==> src/rtl/mips_pkg.sv <==
// Shared widths, constants and fetch FSM encoding for the MIPS pipeline.
package mips_pkg;

    localparam int unsigned PC_WIDTH    = 10;
    localparam int unsigned INSTR_WIDTH = 32;

    localparam logic [INSTR_WIDTH-1:0] NOP_INSTR = 32'h0000_0000;

    typedef enum logic [1:0] {
        S_REQ  = 2'd0,
        S_WAIT = 2'd1,
        S_HOLD = 2'd2
    } fetch_state_e;

endpackage

==> src/rtl/instruction_fetch_if_id_reg.sv <==
// IF/ID pipeline register: flush beats load, load beats hold, otherwise a bubble.
module if_id_reg
    import mips_pkg::*;
#(
    parameter int unsigned            PC_WIDTH  = mips_pkg::PC_WIDTH,
    parameter logic [INSTR_WIDTH-1:0] NOP_INSTR = mips_pkg::NOP_INSTR
) (
    input  logic                   clk,
    input  logic                   rst_n,
    input  logic                   load,
    input  logic                   hold,
    input  logic                   flush,
    input  logic [INSTR_WIDTH-1:0] instr_in,
    input  logic [PC_WIDTH-1:0]    pc_plus4_in,
    output logic [INSTR_WIDTH-1:0] instr,
    output logic [PC_WIDTH-1:0]    pc_plus4,
    output logic                   valid
);

    logic [INSTR_WIDTH-1:0] instr_q, instr_d;
    logic [PC_WIDTH-1:0]    pc_plus4_q, pc_plus4_d;
    logic                   valid_q, valid_d;

    always_comb begin
        instr_d    = instr_q;
        pc_plus4_d = pc_plus4_q;
        valid_d    = valid_q;
        if (flush) begin
            instr_d    = NOP_INSTR;
            pc_plus4_d = '0;
            valid_d    = 1'b0;
        end else if (load) begin
            instr_d    = instr_in;
            pc_plus4_d = pc_plus4_in;
            valid_d    = 1'b1;
        end else if (!hold) begin
            // Nothing arrived and decode is not stalled: present a bubble.
            instr_d = NOP_INSTR;
            valid_d = 1'b0;
        end
    end

    always_ff @(posedge clk or negedge rst_n) begin
        if (!rst_n) begin
            instr_q    <= NOP_INSTR;
            pc_plus4_q <= '0;
            valid_q    <= 1'b0;
        end else begin
            instr_q    <= instr_d;
            pc_plus4_q <= pc_plus4_d;
            valid_q    <= valid_d;
        end
    end

    assign instr    = instr_q;
    assign pc_plus4 = pc_plus4_q;
    assign valid    = valid_q;

endmodule

==> src/rtl/instruction_fetch.sv <==
// MIPS IF stage: PC, single-outstanding imem fetch, skid on stall, redirect/kill.
// Optional performance counters are enabled with `define IF_PERF_COUNTERS_EN.
module instruction_fetch
    import mips_pkg::*;
#(
    parameter int unsigned            PC_WIDTH  = mips_pkg::PC_WIDTH,
    parameter logic [PC_WIDTH-1:0]    RESET_PC  = '0,
    parameter logic [INSTR_WIDTH-1:0] NOP_INSTR = mips_pkg::NOP_INSTR
) (
    input  logic                   clk,
    input  logic                   reset,
    input  logic                   branch_taken,
    input  logic [PC_WIDTH-1:0]    branch_address,
    input  logic                   jump,
    input  logic [PC_WIDTH-1:0]    jump_address,
    input  logic                   Data_Hazard,
    output logic                   imem_req,
    output logic [PC_WIDTH-1:0]    imem_addr,
    input  logic                   imem_ready,
    input  logic                   imem_rvalid,
    input  logic [INSTR_WIDTH-1:0] imem_rdata,
    output logic [INSTR_WIDTH-1:0] if_id_instr,
    output logic [PC_WIDTH-1:0]    if_id_pc_plus4,
    output logic                   if_id_valid,
    output logic                   Control_Hazard
`ifdef IF_PERF_COUNTERS_EN
    ,
    output logic [31:0]            perf_fetched,
    output logic [15:0]            perf_killed,
    output logic [31:0]            perf_stall
`endif
);

    fetch_state_e           state_q, state_d;
    logic [PC_WIDTH-1:0]    pc_q, pc_d;
    logic [PC_WIDTH-1:0]    in_pc_q, in_pc_d;
    logic [PC_WIDTH-1:0]    skid_pc4_q, skid_pc4_d;
    logic [INSTR_WIDTH-1:0] skid_instr_q, skid_instr_d;
    logic                   kill_q, kill_d;
    logic                   req_q, req_d;

    logic                   redirect_c;
    logic                   fire_c;
    logic                   load_c;
    logic [PC_WIDTH-1:0]    target_c;
    logic [PC_WIDTH-1:0]    in_pc_plus4_c;
    logic [INSTR_WIDTH-1:0] load_instr_c;
    logic [PC_WIDTH-1:0]    load_pc4_c;

    assign redirect_c    = (jump | branch_taken) & ~Data_Hazard;
    assign target_c      = jump ? jump_address : branch_address;
    assign fire_c        = req_q & imem_ready;
    assign in_pc_plus4_c = in_pc_q + PC_WIDTH'(4);

    always_comb begin
        state_d      = state_q;
        pc_d         = pc_q;
        in_pc_d      = in_pc_q;
        kill_d       = kill_q;
        skid_instr_d = skid_instr_q;
        skid_pc4_d   = skid_pc4_q;
        load_c       = 1'b0;
        load_instr_c = imem_rdata;
        load_pc4_c   = in_pc_plus4_c;

        case (state_q)
            S_REQ: begin
                if (fire_c) begin
                    in_pc_d = pc_q;
                    state_d = S_WAIT;
                end
            end
            S_WAIT: begin
                if (imem_rvalid) begin
                    if (kill_q) begin
                        kill_d  = 1'b0;
                        state_d = S_REQ;
                    end else if (!Data_Hazard) begin
                        load_c  = 1'b1;
                        pc_d    = in_pc_plus4_c;
                        state_d = S_REQ;
                    end else begin
                        skid_instr_d = imem_rdata;
                        skid_pc4_d   = in_pc_plus4_c;
                        state_d      = S_HOLD;
                    end
                end
            end
            S_HOLD: begin
                if (!Data_Hazard) begin
                    load_c       = 1'b1;
                    load_instr_c = skid_instr_q;
                    load_pc4_c   = skid_pc4_q;
                    pc_d         = skid_pc4_q;
                    state_d      = S_REQ;
                end
            end
            default: state_d = S_REQ;
        endcase

        // Redirect wins over everything; an in-flight response becomes wrong-path.
        if (redirect_c) begin
            pc_d   = target_c;
            load_c = 1'b0;
            case (state_q)
                S_REQ:   kill_d = fire_c;
                S_WAIT: begin
                    kill_d  = ~imem_rvalid;
                    state_d = imem_rvalid ? S_REQ : S_WAIT;
                end
                default: state_d = S_REQ;
            endcase
        end

        req_d = (state_d == S_REQ);
    end

    always_ff @(posedge clk or negedge reset) begin
        if (!reset) begin
            state_q      <= S_REQ;
            pc_q         <= RESET_PC;
            in_pc_q      <= RESET_PC;
            kill_q       <= 1'b0;
            req_q        <= 1'b0;
            skid_instr_q <= NOP_INSTR;
            skid_pc4_q   <= '0;
        end else begin
            state_q      <= state_d;
            pc_q         <= pc_d;
            in_pc_q      <= in_pc_d;
            kill_q       <= kill_d;
            req_q        <= req_d;
            skid_instr_q <= skid_instr_d;
            skid_pc4_q   <= skid_pc4_d;
        end
    end

    assign imem_req       = req_q;
    assign imem_addr      = {pc_q[PC_WIDTH-1:2], 2'b00};
    assign Control_Hazard = redirect_c;

    if_id_reg #(
        .PC_WIDTH  (PC_WIDTH),
        .NOP_INSTR (NOP_INSTR)
    ) u_if_id_reg (
        .clk         (clk),
        .rst_n       (reset),
        .load        (load_c),
        .hold        (Data_Hazard),
        .flush       (redirect_c),
        .instr_in    (load_instr_c),
        .pc_plus4_in (load_pc4_c),
        .instr       (if_id_instr),
        .pc_plus4    (if_id_pc_plus4),
        .valid       (if_id_valid)
    );

`ifdef IF_PERF_COUNTERS_EN
    logic [31:0] fetched_q, fetched_d;
    logic [15:0] killed_q, killed_d;
    logic [31:0] stall_q, stall_d;
    logic        drop_c;

    // Saturating event counters.
    always_comb begin
        drop_c    = ((state_q == S_WAIT) && imem_rvalid && (kill_q || redirect_c))
                 || ((state_q == S_HOLD) && redirect_c);
        fetched_d = fetched_q;
        killed_d  = killed_q;
        stall_d   = stall_q;
        if (load_c && (fetched_q != '1)) fetched_d = fetched_q + 32'd1;
        if (drop_c && (killed_q != '1))  killed_d  = killed_q + 16'd1;
        if (Data_Hazard && (stall_q != '1)) stall_d = stall_q + 32'd1;
    end

    always_ff @(posedge clk or negedge reset) begin
        if (!reset) begin
            fetched_q <= '0;
            killed_q  <= '0;
            stall_q   <= '0;
        end else begin
            fetched_q <= fetched_d;
            killed_q  <= killed_d;
            stall_q   <= stall_d;
        end
    end

    assign perf_fetched = fetched_q;
    assign perf_killed  = killed_q;
    assign perf_stall   = stall_q;
`endif

endmodule
==> config.mk <==
export PLATFORM = ihp-sg13g2
export DESIGN_NAME = instruction_fetch
export DESIGN_NICKNAME = d
export VERILOG_FILES = /design/src/rtl/mips_pkg.sv /design/src/rtl/instruction_fetch_if_id_reg.sv /design/src/rtl/instruction_fetch.sv
export SDC_FILE = /design/constraint.sdc
export NUM_CORES = 1
export LEC_CHECK = 0
export BUFFER_PORTS_ARGS = -buffer_cell sg13g2_buf_2
export CORE_MARGIN = 20
export CORE_UTILIZATION = 30
export DETAILED_ROUTE_END_ITERATION = 7
export PLACE_DENSITY = 0.54
export SLEW_MARGIN = 0
export SYNTH_ARGS = -nofsm -noshare
export SYNTH_HDL_FRONTEND = slang
export SYNTH_SLANG_ARGS = --single-unit
==> constraint.sdc <==
create_clock -name clk -period 1.05 [get_ports clk]
set_input_delay 0.105 -clock clk [delete_from_list [all_inputs] [get_ports clk]]
set_output_delay 0.105 -clock clk [all_outputs]
set_load 0.03 [all_outputs]
# After elaboration in Yosys (flattened, before gate mapping)
# Cells that the tools add are included.
[classes]
addsub = 1
eq_ne = 7
n_mux = 37
bitwise = 6
reduce_logical = 7
[ops]
columns = ["operator", "n"]
rows = [
  ["$mux 32", 5],
  ["$mux 10", 10],
  ["$pmux 10 s2", 1],
  ["$mux 2", 6],
  ["$ne 3x3->1 const B", 4],
  ["$mux 1", 11],
  ["$add 10x3->10 const B", 1],
  ["$pmux 2 s3", 1],
  ["$reduce_and 5->1", 1],
  ["$logic_not 2->1", 2],
  ["$pmux 1 s2", 2],
  ["$pmux 2 s2", 1],
  ["$ne 3x1->1 const B", 1],
  ["$not 1->1", 3],
  ["$reduce_and 3->1", 1],
  ["$reduce_bool 3->1", 1],
  ["$and 1x1->1", 2],
  ["$eq 2x1->1 const B", 1],
  ["$eq 2x2->1 const B", 1],
  ["$reduce_and 2->1", 1],
  ["$reduce_bool 2->1", 1],
  ["$or 1x1->1", 1],
]
[totals]
ff_bits = 109
out_inout_bits = 55
word_cells = 68

# Longest topological paths before layout
# Gate-level depths: netlist (run 1).
[depth]
word_depth = 7
ltp_mapped = 7
mapped_depth_nobuf = 5

# Hierarchy
# Synthesis (run 1) repeated with hierarchy kept, for this count alone.
[unflattened]
cells_unflattened = 509
hier_area_um2 = 10108.0
[by_module_without_submodules]
columns = ["mod", "n_inst", "cells_each", "area_per_inst_um2", "seq_area_each_um2"]
rows = [
  ["instruction_fetch", 1, 320, 6319.5, 3233.3],
  ["if_id_reg", 1, 189, 3788.5, 2106.5],
]

# Least setup slack after synthesis (run 1)
# Ideal clock, no wire load.
[synth_timing]
kind = "register to register"
from = "register in_pc_q[2]"
to = "register pc_q[8]"
arrival_ns = 0.906
t_required_ns = 0.908
setup_slack_ns = 0.001
path_stages_with_launch = 6
path_buffers = 0
synth_period_minus_slack_ns = 1.049
cell_sequence = "dfrbpq_1 > and4_1 > nand3_1 > xor2_1 > a21o_1 > a221oi_1"
[synth_between]
elab_chain_cells = 6
[synth_rtl]
columns = ["item", "line_no", "source"]
rows = [
  ["start: declaration", "instruction_fetch.sv:36", "logic [PC_WIDTH-1:0] in_pc_q, in_pc_d;"],
  ["start signal: assignment", "instruction_fetch.sv:130", "in_pc_q <= in_pc_d;"],
  ["$add 10x3->10", "instruction_fetch.sv:53", "assign in_pc_plus4_c = in_pc_q + PC_WIDTH'(4);"],
  ["$mux 10", "instruction_fetch.sv:78", "end else if (!Data_Hazard) begin"],
  ["$mux 10", "instruction_fetch.sv:75", "if (kill_q) begin"],
  ["$mux 10", "instruction_fetch.sv:74", "if (imem_rvalid) begin"],
  ["$pmux 10 s2", "instruction_fetch.sv:66", "case (state_q)"],
  ["$mux 10", "instruction_fetch.sv:102", "if (redirect_c) begin"],
  ["end signal: assignment", "instruction_fetch.sv:129", "pc_q <= pc_d;"],
  ["end: declaration", "instruction_fetch.sv:35", "logic [PC_WIDTH-1:0] pc_q, pc_d;"],
]
# No other way between the ends. The select of a mux whose other input is x is not followed.
# A chain may end at the register's enable or synchronous reset.

# Worst setup path in the final report (run 1)
[layout_timing]
from = "register state_q[1]"
to = "register req_q, in the netlist imem_req"
[layout_between]
elab_chain_cells = 5
elab_cells_between_ends = 10
classes_between = "eq/ne (2); mux (6); reduce/logical (2)"
[layout_rtl]
columns = ["item", "line_no", "source"]
rows = [
  ["start: declaration", "instruction_fetch.sv:34", "fetch_state_e state_q, state_d;"],
  ["start signal: assignment", "instruction_fetch.sv:128", "state_q <= state_d;"],
  ["$eq 2x2->1, or another cell as far along", "instruction_fetch.sv:66", ""],
  ["$pmux 2 s3", "instruction_fetch.sv:66", ""],
  ["$pmux 2 s2", "instruction_fetch.sv:105", "case (state_q)"],
  ["$mux 2 *", "instruction_fetch.sv:102", ""],
  ["named net state_d[0]", "instruction_fetch.sv:34", ""],
  ["$logic_not 2->1 *", "instruction_fetch.sv:115", "req_d = (state_d == S_REQ);"],
  ["named net req_d", "instruction_fetch.sv:40", "logic req_q, req_d;"],
  ["end signal: assignment", "instruction_fetch.sv:132", "req_q <= req_d;"],
  ["end: declaration", "instruction_fetch.sv:40", ""],
]
# The timed path passes the listed nets; every way through them passes the cells marked *.

==> key figures, run 1 <==
Timing
  – Total negative slack: -2.187 ns
  – Portion of the clock cycle consumed by the worst path in the final layout: 1.105
  – Maximum frequency from static timing analysis: 862.0 MHz
  – Actual slew at the worst max-slew pin: 0.2300 ns
  – Count of final hold-check violations: 0
  – Worst max-slew margin expressed relative to the limit: 0.9083
  – Max-fanout violation count: 1
  – Worst clock skew: 0.01034 ns
  – Post-layout worst setup margin: -0.1101 ns
  – Unrepaired setup endpoints after global routing: yes
  – Number of slew-limit violations in the final report: 0
  – Endpoints failing setup: 63
  – Min Clock Period, post-route: 1.160 ns

Clock tree
  – Clock Latency Late Sink: 0.31 ns
  – Max clock buf depth: 2
  – Clock H-tree levels: 4
  – Clk root buf: buf_8
  – Total CTS buffers: 17
  – Clock tree from TritonCTS: built
  – Clock Pin Slew Worst Setup and Hold Paths: 0.03 ns
  – Sink count of the clock tree: 109

Routing
  – Detailed Route WL: 20350 microns
  – Vias after detailed routing: 4042
  – Number of remaining DRC errors: 0
  – Via count normalized by instance count: 5.997
  – First drt pass iteration count: 4
  – Post-DR wirelength/cell: 30.19 microns
  – Iter 0 DRT Violations: 111
  – Post-route antenna net violation count: 0

Power
  – Power Total: 14.26 mW
  – Leakage: 1104 nW
  – Clock share of power: 0.245
  – Combinational group share of total power: 0.210
  – Sw Ratio: 0.2106
  – NetSw: 3.002 mW
  – Sequential cell fraction of total power: 0.545
  – Internal power of the cells: 11.25 mW
  – Power density relative to cell area: 1162 nW/um^2
  – Peak supply drop: 0.02773 V

Die
  – Die extent in y: 210.6 microns
  – Top-level port count: 114
  – DIE WIDTH: 210.6 microns
  – Tap Count: 0
  – Initial Utilization: 0.3079
  – Area of the die: 44340 sq um
  – Core region area: 28340 sq um
  – # rows: 44

Synthesis
  – Distinct cell type count of the synthesized netlist: 28
  – Cell Area, Synth: 8727 sq um
  – Post-synthesis area per instance: 20.02 sq um
  – Gate count after technology mapping: 436
  – Sequential share of the synthesized area: 0.6120
  – Synthesized-area fraction occupied by and/or/nand/nor cells: 0.1071
  – Yosys synthesis warning count: 1
  – Fraction of the mapped netlist area in compound gates: 0.1217
  – Mux share of post-synthesis cell area: 0.1102
  – Flip-flop and latch count after synthesis: 109
  – Dominant combinational cell family by area after synthesis: compound AO/OA/AOI/OAI gates
  – Post-synthesis xor/xnor area fraction: 0.01164

Critical path
  – Length in cells of the worst reg-to-reg path: 11
  – Critical R2R Capture: imem_req
  – Kind of end point of the critical path: register
  – Data arrival at the endpoint of the critical path: 1.35 ns
  – Reg2reg setup slack: -0.11 ns
  – Startpoint of the most critical register-to-register path: state_q[1]
  – Critical Setup Path Class: reg2reg
  – Top fanout value on the critical path: 4
  – Category of the worst setup path launch point: register
  – Required @ worst endpoint: 1.24 ns

Run status
  – Violations in the final reports: fanout limit, setup timing
  – Status: complete, but fails checks

Layout
  – Final-layout fill cell count: 1683
  – Multi-input combinational cell area: 3115 sq um
  – Area used by sequential logic in the layout: 5345 sq um
  – Net count of the finished layout: 732
  – Area delta synth->final: 40.58%
  – Diodes inserted: 0
  – Fraction of layout cells with a size suffix above 1: 0.2908
  – Fin util: 0.4329

Global routing
  – Total routing resource utilization after global routing: 0.06111
  – Aggregate global routing overflow: 0
  – Pin count of the biggest net entering global routing: 17
  – Number of antenna violations at the first check in global routing: 0
  – Number of global-route vias before repair: 4354
  – Global-route wire length before repair: 30280 microns

Place
  – HPWL after detailed placement: 15310 microns
  – Buffers added on ports: 111
  – Placer Congestion: 0.5228

Worst hold path
  – Hold Startpoint: imem_rdata[13]
  – Worst hold path type: in2reg
  – Destination of the worst hold path: skid_instr_q[13]
  – Count of cells along the worst hold path: 2

Run
  – Maximum capacitance violations: 0
repair_timing:
item	4_1_cts	5_1_grt
resized for setup	8	46
gates cloned	0	0
setup endpoints to repair	48	84
setup buffers	4	24
hold buffers	20	3
pin swaps	11	48
endpoints found under the hold margin	20	3
worst max-delay path, stage by stage (launching register included):
cell,delay [ns]
dfrbpq_2,0.19
nand2b_2,0.12
buf_1,0.08
buf_1,0.07
buf_1,0.07
buf_1,0.06
buf_1,0.07
buf_1,0.07
buf_1,0.06
buf_1,0.07
o21ai_1,0.11
nor2_1,0.07
layout by cell type (no fill, tap or decap), types with 3 or more instances in the layout:
| cell type | count |
|---|---|
| a21o_1 | 4 |
| a21oi_1 | 5 |
| a21oi_2 | 3 |
| a221oi_1 | 3 |
| a22oi_1 | 39 |
| buf_1 | 68 |
| buf_16 | 27 |
| buf_2 | 133 |
| buf_4 | 5 |
| buf_8 | 16 |
| dfrbpq_1 | 106 |
| dfrbpq_2 | 3 |
| dlygate4sd3_1 | 23 |
| inv_1 | 8 |
| mux2_1 | 53 |
| nand2_1 | 68 |
| nand2b_1 | 7 |
| nand3_1 | 7 |
| nor2_1 | 12 |
| nor2_2 | 3 |
| nor2b_1 | 3 |
| o21ai_1 | 52 |
| xor2_1 | 5 |
metrics by stage:
step | hold WS, ns | worst slack [ns] | cells | area (sq um)
2_1_floorplan | 0.2020 | 0.001432 | 437 | 8735
3_3_place_gp | 0.2703 | -0.01758 | 603 | 10440
3_5_place_dp | 0.2772 | -0.06074 | 603 | 10440
4_1_cts | 0.001476 | -0.008188 | 647 | 11600
5_1_grt | 0.00002662 | -0.1359 | 674 | 12270
6_report | 0.01439 | -0.1101 | 674 | 12270
state kept, by name, indices dropped and copies added, names as in the netlist:
| register | cells |
|---|---|
| state_q | 2 |
| u_if_id_reg.instr | 32 |
| in_pc_q | 10 |
| pc_q | 10 |
| skid_pc4_q | 10 |
| kill_q | 1 |
| skid_instr_q | 32 |
| u_if_id_reg.valid | 1 |
| u_if_id_reg.pc_plus4 | 10 |
| imem_req | 1 |
how the worst max path moves through the flow:
stage	start	to	slack (ns)
3_3_place_gp	state_q[0]	pc_q[7]	-0.02
2_1_floorplan	in_pc_q[2]	pc_q[8]	0.001
4_1_cts	state_q[0]	pc_q[3]	-0.008
3_5_place_dp	state_q[0]	u_if_id_reg.instr[7]	-0.06
5_1_grt	state_q[1]	imem_req	-0.14
6_report	state_q[1]	imem_req	-0.11
cells by family after synthesis:
group           count (synthesis)
other cells                     1
simple gates                  117
compound gates                106
xor+xnor                        7
mux                            53
flops                         109
buf+inv                        43
synthesized netlist by cell type (all sizes together):
cell type  count  share of area
or3            1         0.0015
xor2           5         0.0083
nor4           1         0.0012
nand4          2         0.0025
nand3          7         0.0073
o21ai         52          0.054
and4           1         0.0017
tielo          1        0.00083
dfrbpq       109           0.61
mux2          53           0.11
or2            2         0.0021
inv            5         0.0031
a21o           4         0.0058
buf           38          0.033
a21oi          8         0.0083
nand2b         9         0.0094
nor2b          3         0.0031
and2           3         0.0031
nor2          15          0.013
a221oi         3         0.0050
nand3b         1         0.0015
nand2         69          0.058
nor3           3         0.0031
xnor2          2         0.0033
a22oi         39          0.048
power groups by stage:
stage                     combinational [mW]  sequential [mW]  clock [mW]
after floorplan                         1.47             7.83           0
after global placement                  2.50             7.78           0
after detailed placement                2.52             7.81           0
after CTS                               2.63             7.77        3.56
after global routing                    3.25             7.87        3.73
final                                   2.99             7.78        3.49
final cells by class:
cell class | count | area share
Sequential cell | 109 | 0.4357
Clock buffer | 17 | 0.06108
Multi-Input combinational cell | 283 | 0.2539
Inverter | 5 | 0.002218
Timing Repair Buffer | 255 | 0.2446
Tie cell | 2 | 0.001183
Clock inverter | 3 | 0.001331
layer usage:
metal,part of all wire,wire [microns],track usage,up-vias
Metal5,0.00064,13,0,-
Metal4,0.012,236,0,5
Metal3,0.47,9498,0.1036,66
Metal2,0.52,10600,0.1452,1885
Metal1,-,-,-,2086
Power figures use the tool's default switching activity.
==> inputs of run 2 (changes only) <==
--- a/config.mk
+++ b/config.mk
@@ -9,8 +9,9 @@
 export CORE_MARGIN = 20
 export CORE_UTILIZATION = 30
 export DETAILED_ROUTE_END_ITERATION = 7
-export PLACE_DENSITY = 0.54
+export PLACE_DENSITY = 0.53
 export SLEW_MARGIN = 0
 export SYNTH_ARGS = -nofsm -noshare
 export SYNTH_HDL_FRONTEND = slang
+export SYNTH_HIERARCHICAL = 1
 export SYNTH_SLANG_ARGS = --single-unit
==> run 2 against run 1 <==
Against the previous run: synthesized cell count is 17% higher; the flow still finishes with violations (fanout limit, setup timing); setup slack better by 0.014 ns; hold slack better by 0.0016 ns; total power is 16% higher; global-route usage is 0.28 points lower; die area is 13% higher; maximum frequency is 1.2% higher; register-to-register slack hardly changed; sequential share of layout area is 4.7 points lower; count of clock-buffer cells in the layout is 12 higher; first-iteration DRC count is 3.6% lower; critical endpoint is now u_if_id_reg/instr[18]; final area is 12% higher; largest cell class unchanged; largest power group unchanged.
==> key figures, run 2 <==
Layout
  – Net count of the finished layout: 805 (was 732)
  – Non-filler instance count after layout: 759 (was 674)
  – Fraction of layout cells with a size suffix above 1: 0.3452 (was 0.2908)
  – Area delta synth->final: 35.99% (was 40.58%)
  – Commonest cells after routing, fill and taps aside: buf_2 (133), dfrbpq_1 (107), mux2_1 (89), buf_1 (78), a21oi_1 (40) (was buf_2 (133), dfrbpq_1 (106), nand2_1 (68), buf_1 (68), mux2_1 (53))
  – Diodes inserted: 0 (unchanged)
  – Fin util: 0.4220 (was 0.4329)
  – Most frequent standard cell in the layout excluding fill and tap cells: buf_2 (unchanged)

Power
  – Power Total: 16.55 mW (was 14.26 mW)
  – Leakage: 1297 nW (was 1104 nW)
  – Peak supply drop: 0.01407 V (was 0.02773 V)
  – Power density relative to cell area: 1204 nW/um^2 (was 1162 nW/um^2)

Routing
  – Post-route antenna net violation count: 0 (unchanged)
  – Post-DR wirelength/cell: 28.59 microns (was 30.19 microns)
  – Via count normalized by instance count: 5.768 (was 5.997)
  – Vias after detailed routing: 4378 (was 4042)
  – Routed length on Metal2: 11410 microns (was 10600 microns)
  – Routed Metal4 length: 137 microns (was 236 microns)
  – Number of remaining DRC errors: 0 (unchanged)
  – Iter 0 DRT Violations: 107 (was 111)
  – Detailed Route WL: 21700 microns (was 20350 microns)
  – Amount of wire on Metal3 after detailed routing: 10150 microns (was 9498 microns)
  – First drt pass iteration count: 4 (unchanged)

Critical path
  – Data arrival at the endpoint of the critical path: 1.32 ns (was 1.35 ns)
  – Reg2reg setup slack: -0.1 ns (was -0.11 ns)
  – Top fanout value on the critical path: 8 (was 4)
  – Cell family with the largest share of critical-path delay: buffers and inverters (unchanged)
  – CP bufs+invs: 5 (was 8)
  – Crit path cell chain: buf_8 > nor2b_2 > buf_2 > a21oi_2 > nor3_2 > buf_8 > buf_16 > buf_16 > nand3b_1 > a21oi_1 (was nand2b_2 > buf_1 > buf_1 > buf_1 > buf_1 > buf_1 > buf_1 > buf_1 > buf_1 > o21ai_1 > nor2_1)
  – Required @ worst endpoint: 1.22 ns (was 1.24 ns)
  – Category of the worst setup path launch point: register (unchanged)
  – Kind of end point of the critical path: register (unchanged)
  – Startpoint of the most critical register-to-register path: state_q[0] (was state_q[1])
  – Critical Setup Path Class: reg2reg (unchanged)
  – Length in cells of the worst reg-to-reg path: 10 (was 11)
  – Cell with the largest stage delay on the worst path: dfrbpq_2 (unchanged)
  – Slowest cell delay on critical path: 0.20 ns (was 0.19 ns)
  – Critical R2R Capture: u_if_id_reg/instr[18] (was imem_req)

Clock tree
  – Clock H-tree levels: 4 (unchanged)
  – Clock Latency Late Sink: 0.30 ns (was 0.31 ns)
  – Clk root buf: buf_8 (unchanged)
  – Sink count of the clock tree: 109 (unchanged)
  – Clock tree from TritonCTS: built (unchanged)
  – Max clock buf depth: 2 (unchanged)
  – Total CTS buffers: 17 (unchanged)
  – Clock Pin Slew Worst Setup and Hold Paths: 0.03 ns (about the same)

Die
  – Die extent in y: 223.6 microns (was 210.6 microns)
  – # rows: 47 (was 44)
  – DIE WIDTH: 223.6 microns (was 210.6 microns)
  – Core region area: 32580 sq um (was 28340 sq um)
  – Initial Utilization: 0.3103 (was 0.3079)
  – Tap Count: 0 (unchanged)
  – Area of the die: 49980 sq um (was 44340 sq um)
  – Top-level port count: 114 (unchanged)

Place
  – Setup Slack @ Placement: -0.1284 ns (was -0.06074 ns)
  – HPWL after detailed placement: 16750 microns (was 15310 microns)
  – Placer Congestion: 0.5509 (was 0.5228)
  – Buffers added on ports: 111 (unchanged)
  – Number of cells in the design after placement: 678 (was 603)

Run status
  – Violations in the final reports: fanout limit, setup timing (unchanged)
  – Status: complete, but fails checks (unchanged)

Synthesis
  – Primary FF master, synth: dfrbpq_1 (unchanged)
  – Most frequent cells after synthesis: dfrbpq_1 (109), mux2_1 (89), nand2_1 (63) (was dfrbpq_1 (109), nand2_1 (68), mux2_1 (53))
  – Distinct cell type count of the synthesized netlist: 29 (was 28)
  – Synthesized-area fraction occupied by and/or/nand/nor cells: 0.1344 (was 0.1071)
  – Flip-flop and latch count after synthesis: 109 (unchanged)
  – Cell Area, Synth: 10110 sq um (was 8727 sq um)
  – Post-synthesis xor/xnor area fraction: 0.01005 (was 0.01164)
  – Yosys synthesis warning count: 4 (was 1)
  – Mux share of post-synthesis cell area: 0.1617 (was 0.1102)
  – Gate count after technology mapping: 509 (was 436)
  – Top cells by area in the synthesized netlist: dfrbpq_1 (53%), mux2_1 (16%), a21oi_1 (5.5%), nand2_1 (4.5%), nand3b_1 (4.0%) (was dfrbpq_1 (61%), mux2_1 (11%), nand2_1 (5.7%), o21ai_1 (5.4%), a22oi_1 (4.8%))
  – Post-synthesis area per instance: 19.86 sq um (was 20.02 sq um)
  – Most frequent cell after synthesis: dfrbpq_1 (unchanged)
  – Largest area contributor in the synthesized netlist: dfrbpq_1 (unchanged)
  – Dominant combinational cell family by area after synthesis: multiplexers (was compound AO/OA/AOI/OAI gates)
  – Fraction of the mapped netlist area in compound gates: 0.09011 (was 0.1217)
  – Top cell type's share of synthesized area: 0.5283 (was 0.6120)
  – Sequential share of the synthesized area: 0.5283 (was 0.6120)

Timing
  – Number of slew-limit violations in the final report: 0 (unchanged)
  – Unrepaired setup endpoints after global routing: yes (unchanged)
  – Max-fanout violation count: 1 (unchanged)
  – Worst clock skew: 0.002575 ns (was 0.01034 ns)
  – Endpoints failing setup: 50 (was 63)
  – Post-layout worst setup margin: -0.09638 ns (was -0.1101 ns)
  – Worst max-slew margin expressed relative to the limit: 0.9059 (was 0.9083)
  – Portion of the clock cycle consumed by the worst path in the final layout: 1.092 (was 1.105)
  – Min Clock Period, post-route: 1.146 ns (was 1.160 ns)
  – Actual slew at the worst max-slew pin: 0.2360 ns (was 0.2300 ns)
  – Maximum frequency from static timing analysis: 872.3 MHz (was 862.0 MHz)
  – Tightest hold margin: 0.01595 ns (was 0.01439 ns)
  – Count of final hold-check violations: 0 (unchanged)

Worst hold path
  – Hold Startpoint: imem_rdata[30] (was imem_rdata[13])
  – Count of cells along the worst hold path: 2 (unchanged)
  – Worst hold path type: in2reg (unchanged)
  – Destination of the worst hold path: skid_instr_q[30] (was skid_instr_q[13])

Global routing
  – Global-route wire length before repair: 33570 microns (was 30280 microns)
  – Number of antenna violations at the first check in global routing: 0 (unchanged)
  – Number of global-route vias before repair: 4906 (was 4354)
  – Pin count of the biggest net entering global routing: 17 (unchanged)
  – Total routing resource utilization after global routing: 0.05831 (was 0.06111)
  – Aggregate global routing overflow: 0 (unchanged)

Run
  – Maximum capacitance violations: 0 (unchanged)
==> run 2: cell types whose count changed after synthesis, sizes merged, moves of 5 or more <==
cell    previous run  this run
o21ai             52        24
nand3              7         2
nand2b             9        18
a21oi              8        68
nand2             69        63
mux2              53        90
nor2              15        26
nand3b             1        32
a22oi             39         1
buf               38        48
==> run 2: metrics by stage <==
| step | setup TNS [ns] | cell area (sq um) |
|---|---|---|
| floorplan | -1.329 | 10300 |
| global placement | -4.965 | 11550 |
| detailed placement | -4.662 | 11550 |
| CTS | -2.487 | 13110 |
| global route | -6.717 | 13750 |
| finish | -2.848 | 13750 |
==> run 2: worst register-to-register path, stage delays in order, from the launching register on <==
cell	delay, ns
dfrbpq_2	0.20
buf_8	0.08
nor2b_2	0.06
buf_2	0.08
a21oi_2	0.03
nor3_2	0.13
buf_8	0.14
buf_16	0.09
buf_16	0.07
nand3b_1	0.07
a21oi_1	0.07
==> run 2: final cells by class <==
cell class	count	area (sq um)
clock buffers	29	836.4
multi-input cells	345	4271
clock inverters	3	16.33
tie cells	2	14.52
flip-flops and latches	109	5343
inverters	6	45.36
repair buffers	265	3219
fillers	1925	18830
==> run 2: how the worst max path moves through the flow <==
stage / slack [ns] / start / cells after the start / end
detailed placement: -0.13 / state_q[1] / 8 / u_if_id_reg/instr[5]
global placement: -0.14 / state_q[1] / 8 / u_if_id_reg/instr[7]
floorplan: -0.05 / state_q[0] / 8 / u_if_id_reg/pc_plus4[2]
global route: -0.17 / state_q[0] / 10 / u_if_id_reg/instr[18]
finish: -0.1 / state_q[0] / 10 / u_if_id_reg/instr[18]
CTS: -0.08 / state_q[0] / 10 / u_if_id_reg/instr[18]
==> run 2: what timing repair did <==
item	CTS	global route
setup endpoints to repair	54	88
setup buffers	11	11
hold buffers	24	4
gates resized for setup	35	58
pin swaps	14	12
endpoints found under the hold margin	24	4
gates cloned	0	0
==> run 2: cell families after synthesis <==
group	Yosys count
xor+xnor	7
other cells	1
compound gates	95
simple gates	153
mux	90
flops	109
buf+inv	54
==> run 2: routing by layer <==
layer	share of wire	track usage	vias to the layer above
Metal5	0	0	-
Metal4	0.0063	0.0005225	0
Metal3	0.47	0.1026	21
Metal2	0.53	0.1331	2038
Metal1	-	-	2319
==> run 2: power breakdown <==
| group | internal [mW] | total, mW | switching (mW) |
|---|---|---|---|
| Sequential | 7.65 | 8.22 | 0.569 |
| Combinational | 2.58 | 4.68 | 2.10 |
| Clock | 2.42 | 3.66 | 1.24 |
| Total | 12.6 | 16.6 | 3.91 |
==> inputs of run 3 (changes only) <==
--- a/config.mk
+++ b/config.mk
@@ -7,9 +7,9 @@
 export LEC_CHECK = 0
 export BUFFER_PORTS_ARGS = -buffer_cell sg13g2_buf_2
 export CORE_MARGIN = 20
-export CORE_UTILIZATION = 30
+export CORE_UTILIZATION = 51
 export DETAILED_ROUTE_END_ITERATION = 7
-export PLACE_DENSITY = 0.53
+export PLACE_DENSITY_LB_ADDON = 0.05
 export SLEW_MARGIN = 0
 export SYNTH_ARGS = -nofsm -noshare
 export SYNTH_HDL_FRONTEND = slang
==> run 3 against run 2 <==
Against the previous run: register-to-register slack improved by 0.02 ns; the run still ends with fanout limit, setup timing unresolved; clock power barely moved; die area down 35%; via count is 0.39% higher; combinational power barely moved; utilization increased by 30 points; critical path type unchanged; maximum frequency increased by 1.4%; largest cell class unchanged.
==> key figures, run 3 (synthesis gave the netlist of run 2 again) <==
Global routing
  – Number of global-route vias before repair: 4718 (was 4906)
  – Total routing resource utilization after global routing: 0.08493 (was 0.05831)
  – Aggregate global routing overflow: 0 (unchanged)
  – Global Route Metal4 Usage: 0 (was 0.0005225)
  – Global-route wire length before repair: 31790 microns (was 33570 microns)
  – Metal2 global-route usage: 0.2253 (was 0.1331)
  – Grt Metal3 use: 0.1261 (was 0.1026)
  – Most utilized layer in the global route result: Metal2 (unchanged)
  – Pin count of the biggest net entering global routing: 17 (unchanged)
  – Number of antenna violations at the first check in global routing: 0 (unchanged)

Critical path
  – Critical R2R Capture: pc_q[1] (was u_if_id_reg/instr[18])
  – Critical Setup Path Class: reg2reg (unchanged)
  – Cell family with the largest share of critical-path delay: buffers and inverters (unchanged)
  – CP bufs+invs: 3 (was 5)
  – Top fanout value on the critical path: 6 (was 8)
  – Cell with the largest stage delay on the worst path: dfrbpq_2 (unchanged)
  – Reg2reg setup slack: -0.08 ns (was -0.1 ns)
  – Slowest cell delay on critical path: 0.21 ns (was 0.20 ns)
  – Crit path cell chain: nor2b_2 > a21oi_2 > buf_1 > a21oi_2 > buf_1 > buf_2 > mux2_1 (was buf_8 > nor2b_2 > buf_2 > a21oi_2 > nor3_2 > buf_8 > buf_16 > buf_16 > nand3b_1 > a21oi_1)
  – Kind of end point of the critical path: register (unchanged)
  – Required @ worst endpoint: 1.23 ns (was 1.22 ns)
  – Data arrival at the endpoint of the critical path: 1.31 ns (was 1.32 ns)
  – Length in cells of the worst reg-to-reg path: 7 (was 10)
  – Startpoint of the most critical register-to-register path: state_q[1] (was state_q[0])
  – Category of the worst setup path launch point: register (unchanged)

Run
  – Maximum capacitance violations: 0 (unchanged)

Layout
  – Area used by sequential logic in the layout: 5349 sq um (was 5343 sq um)
  – Net count of the finished layout: 808 (was 805)
  – Multi-input combinational cell area: 4202 sq um (was 4271 sq um)
  – Diodes inserted: 0 (unchanged)
  – Area delta synth->final: 36.40% (was 35.99%)
  – Commonest cells after routing, fill and taps aside: buf_2 (137), dfrbpq_1 (104), mux2_1 (89), buf_1 (77), a21oi_1 (46) (was buf_2 (133), dfrbpq_1 (107), mux2_1 (89), buf_1 (78), a21oi_1 (40))
  – Most frequent standard cell in the layout excluding fill and tap cells: buf_2 (unchanged)
  – Final-layout fill cell count: 836 (was 1925)
  – Fraction of layout cells with a size suffix above 1: 0.3386 (was 0.3452)

Timing
  – Worst max-slew margin expressed relative to the limit: 0.8991 (was 0.9059)
  – Max-fanout violation count: 1 (unchanged)
  – Number of slew-limit violations in the final report: 0 (unchanged)
  – Post-layout worst setup margin: -0.08045 ns (was -0.09638 ns)
  – Portion of the clock cycle consumed by the worst path in the final layout: 1.077 (was 1.092)
  – Count of final hold-check violations: 0 (unchanged)
  – Endpoints failing setup: 52 (was 50)
  – Worst clock skew: 0.004071 ns (was 0.002575 ns)
  – Min Clock Period, post-route: 1.130 ns (was 1.146 ns)
  – Tightest hold margin: 0.01708 ns (was 0.01595 ns)
  – Actual slew at the worst max-slew pin: 0.2529 ns (was 0.2360 ns)
  – Maximum frequency from static timing analysis: 884.6 MHz (was 872.3 MHz)
  – Unrepaired setup endpoints after global routing: yes (unchanged)

Run status
  – Violations in the final reports: fanout limit, setup timing (unchanged)
  – Status: complete, but fails checks (unchanged)

Die
  – # rows: 36 (was 47)
  – Tap Count: 0 (unchanged)
  – Top-level port count: 114 (unchanged)
  – Die extent in y: 180.8 microns (was 223.6 microns)
  – DIE WIDTH: 180.8 microns (was 223.6 microns)
  – Area of the die: 32680 sq um (was 49980 sq um)
  – Core region area: 19070 sq um (was 32580 sq um)
  – Initial Utilization: 0.5300 (was 0.3103)

Place
  – Buffers added on ports: 111 (unchanged)
  – Setup Slack @ Placement: -0.2003 ns (was -0.1284 ns)
  – Placer Congestion: 0.5408 (was 0.5509)
  – HPWL after detailed placement: 15820 microns (was 16750 microns)

Clock tree
  – Total CTS buffers: 17 (unchanged)
  – Clock Pin Slew Worst Setup and Hold Paths: 0.03 ns (about the same)
  – Max clock buf depth: 2 (unchanged)
  – Clock tree from TritonCTS: built (unchanged)
  – Clock H-tree levels: 4 (unchanged)
  – Clk root buf: buf_8 (unchanged)
  – Clock Latency Late Sink: 0.30 ns (about the same)
  – Sink count of the clock tree: 109 (unchanged)

Routing
  – Post-DR wirelength/cell: 27.72 microns (was 28.59 microns)
  – Iter 0 DRT Violations: 154 (was 107)
  – Vias after detailed routing: 4395 (was 4378)
  – Post-route antenna net violation count: 0 (unchanged)
  – Number of remaining DRC errors: 0 (unchanged)
  – First drt pass iteration count: 4 (unchanged)
  – Detailed Route WL: 21120 microns (was 21700 microns)
  – Via count normalized by instance count: 5.768 (about the same)

Worst hold path
  – Worst hold path type: in2reg (unchanged)
  – Hold Startpoint: imem_rdata[28] (was imem_rdata[30])
  – Destination of the worst hold path: skid_instr_q[28] (was skid_instr_q[30])
  – Count of cells along the worst hold path: 2 (unchanged)

Power
  – Peak supply drop: 0.02743 V (was 0.01407 V)
  – Power density relative to cell area: 1203 nW/um^2 (was 1204 nW/um^2)
  – Leakage: 456.6 nW (was 1297 nW)
## run 3: cell types whose count changed in the layout (fill, tap and decap cells not counted), moves of 4 or more
cell,delta
nand2_1,+7
nand2_2,-7
a21oi_1,+6
a21oi_2,-6
buf_8,+6
dlygate4sd3_1,-5
buf_2,+4
## run 3: power by group
part	total [mW]	switching, mW	internal [mW]
Clock	3.63	1.21	2.42
Sequential	8.24	0.583	7.66
Combinational	4.71	2.12	2.59
## run 3: stage by stage
stage                       util  total power [mW]  setup TNS, ns  instance area (sq um)  instances
after global routing      0.7229             17.27         -7.381                  13790        762
after CTS                 0.6849             16.14         -1.646                  13060        750
final                     0.7229             16.59         -2.708                  13790        762
after floorplan                -             10.97         -1.329                  10300        510
after global placement    0.6101             12.11         -1.651                  11640        692
after detailed placement  0.6101             12.23         -6.755                  11640        692
## run 3: worst max-delay path by stage
| stage | startpoint | endpoint | slack (ns) | depth (start not counted) |
|---|---|---|---|---|
| after global routing | state_q[0] | u_if_id_reg/instr[15] | -0.17 | 9 |
| after floorplan | state_q[0] | u_if_id_reg/pc_plus4[2] | -0.05 | 8 |
| after CTS | state_q[1] | u_if_id_reg/instr[1] | -0.06 | 8 |
| after global placement | state_q[0] | pc_q[3] | -0.09 | 6 |
| final | state_q[1] | pc_q[1] | -0.08 | 7 |
| after detailed placement | state_q[0] | pc_q[3] | -0.20 | 6 |
## run 3: worst register-to-register path: cells and delay by family (launching register included)
kind	cells	stage delay, ns
buffers and inverters	3	0.31
flip-flops	1	0.21
AND/OR/NAND/NOR	1	0.16
AO/OA/AOI/OAI	2	0.19
multiplexers	1	0.16
## run 3: layout make-up
class | count | area share
inverters | 6 | 0.003290
multi-input cells | 345 | 0.3048
clock buffers | 29 | 0.06067
repair buffers | 268 | 0.2411
flip-flops and latches | 109 | 0.3879
tie cells | 2 | 0.001053
clock inverters | 3 | 0.001184
## run 3: layer usage
| layer | up-vias | routed length (microns) |
|---|---|---|
| Metal1 | 2323 | - |
| Metal2 | 2026 | 12050 |
| Metal3 | 46 | 8746 |
| Metal4 | 0 | 324 |
| Metal5 | - | 0 |
## run 3: timing repair
| item | CTS | global route |
|---|---|---|
| setup endpoints to repair | 75 | 93 |
| pin swaps | 7 | 21 |
| hold buffers | 20 | 3 |
| resized for setup | 36 | 60 |
| setup buffers | 6 | 10 |
| hold endpoints to repair | 20 | 3 |
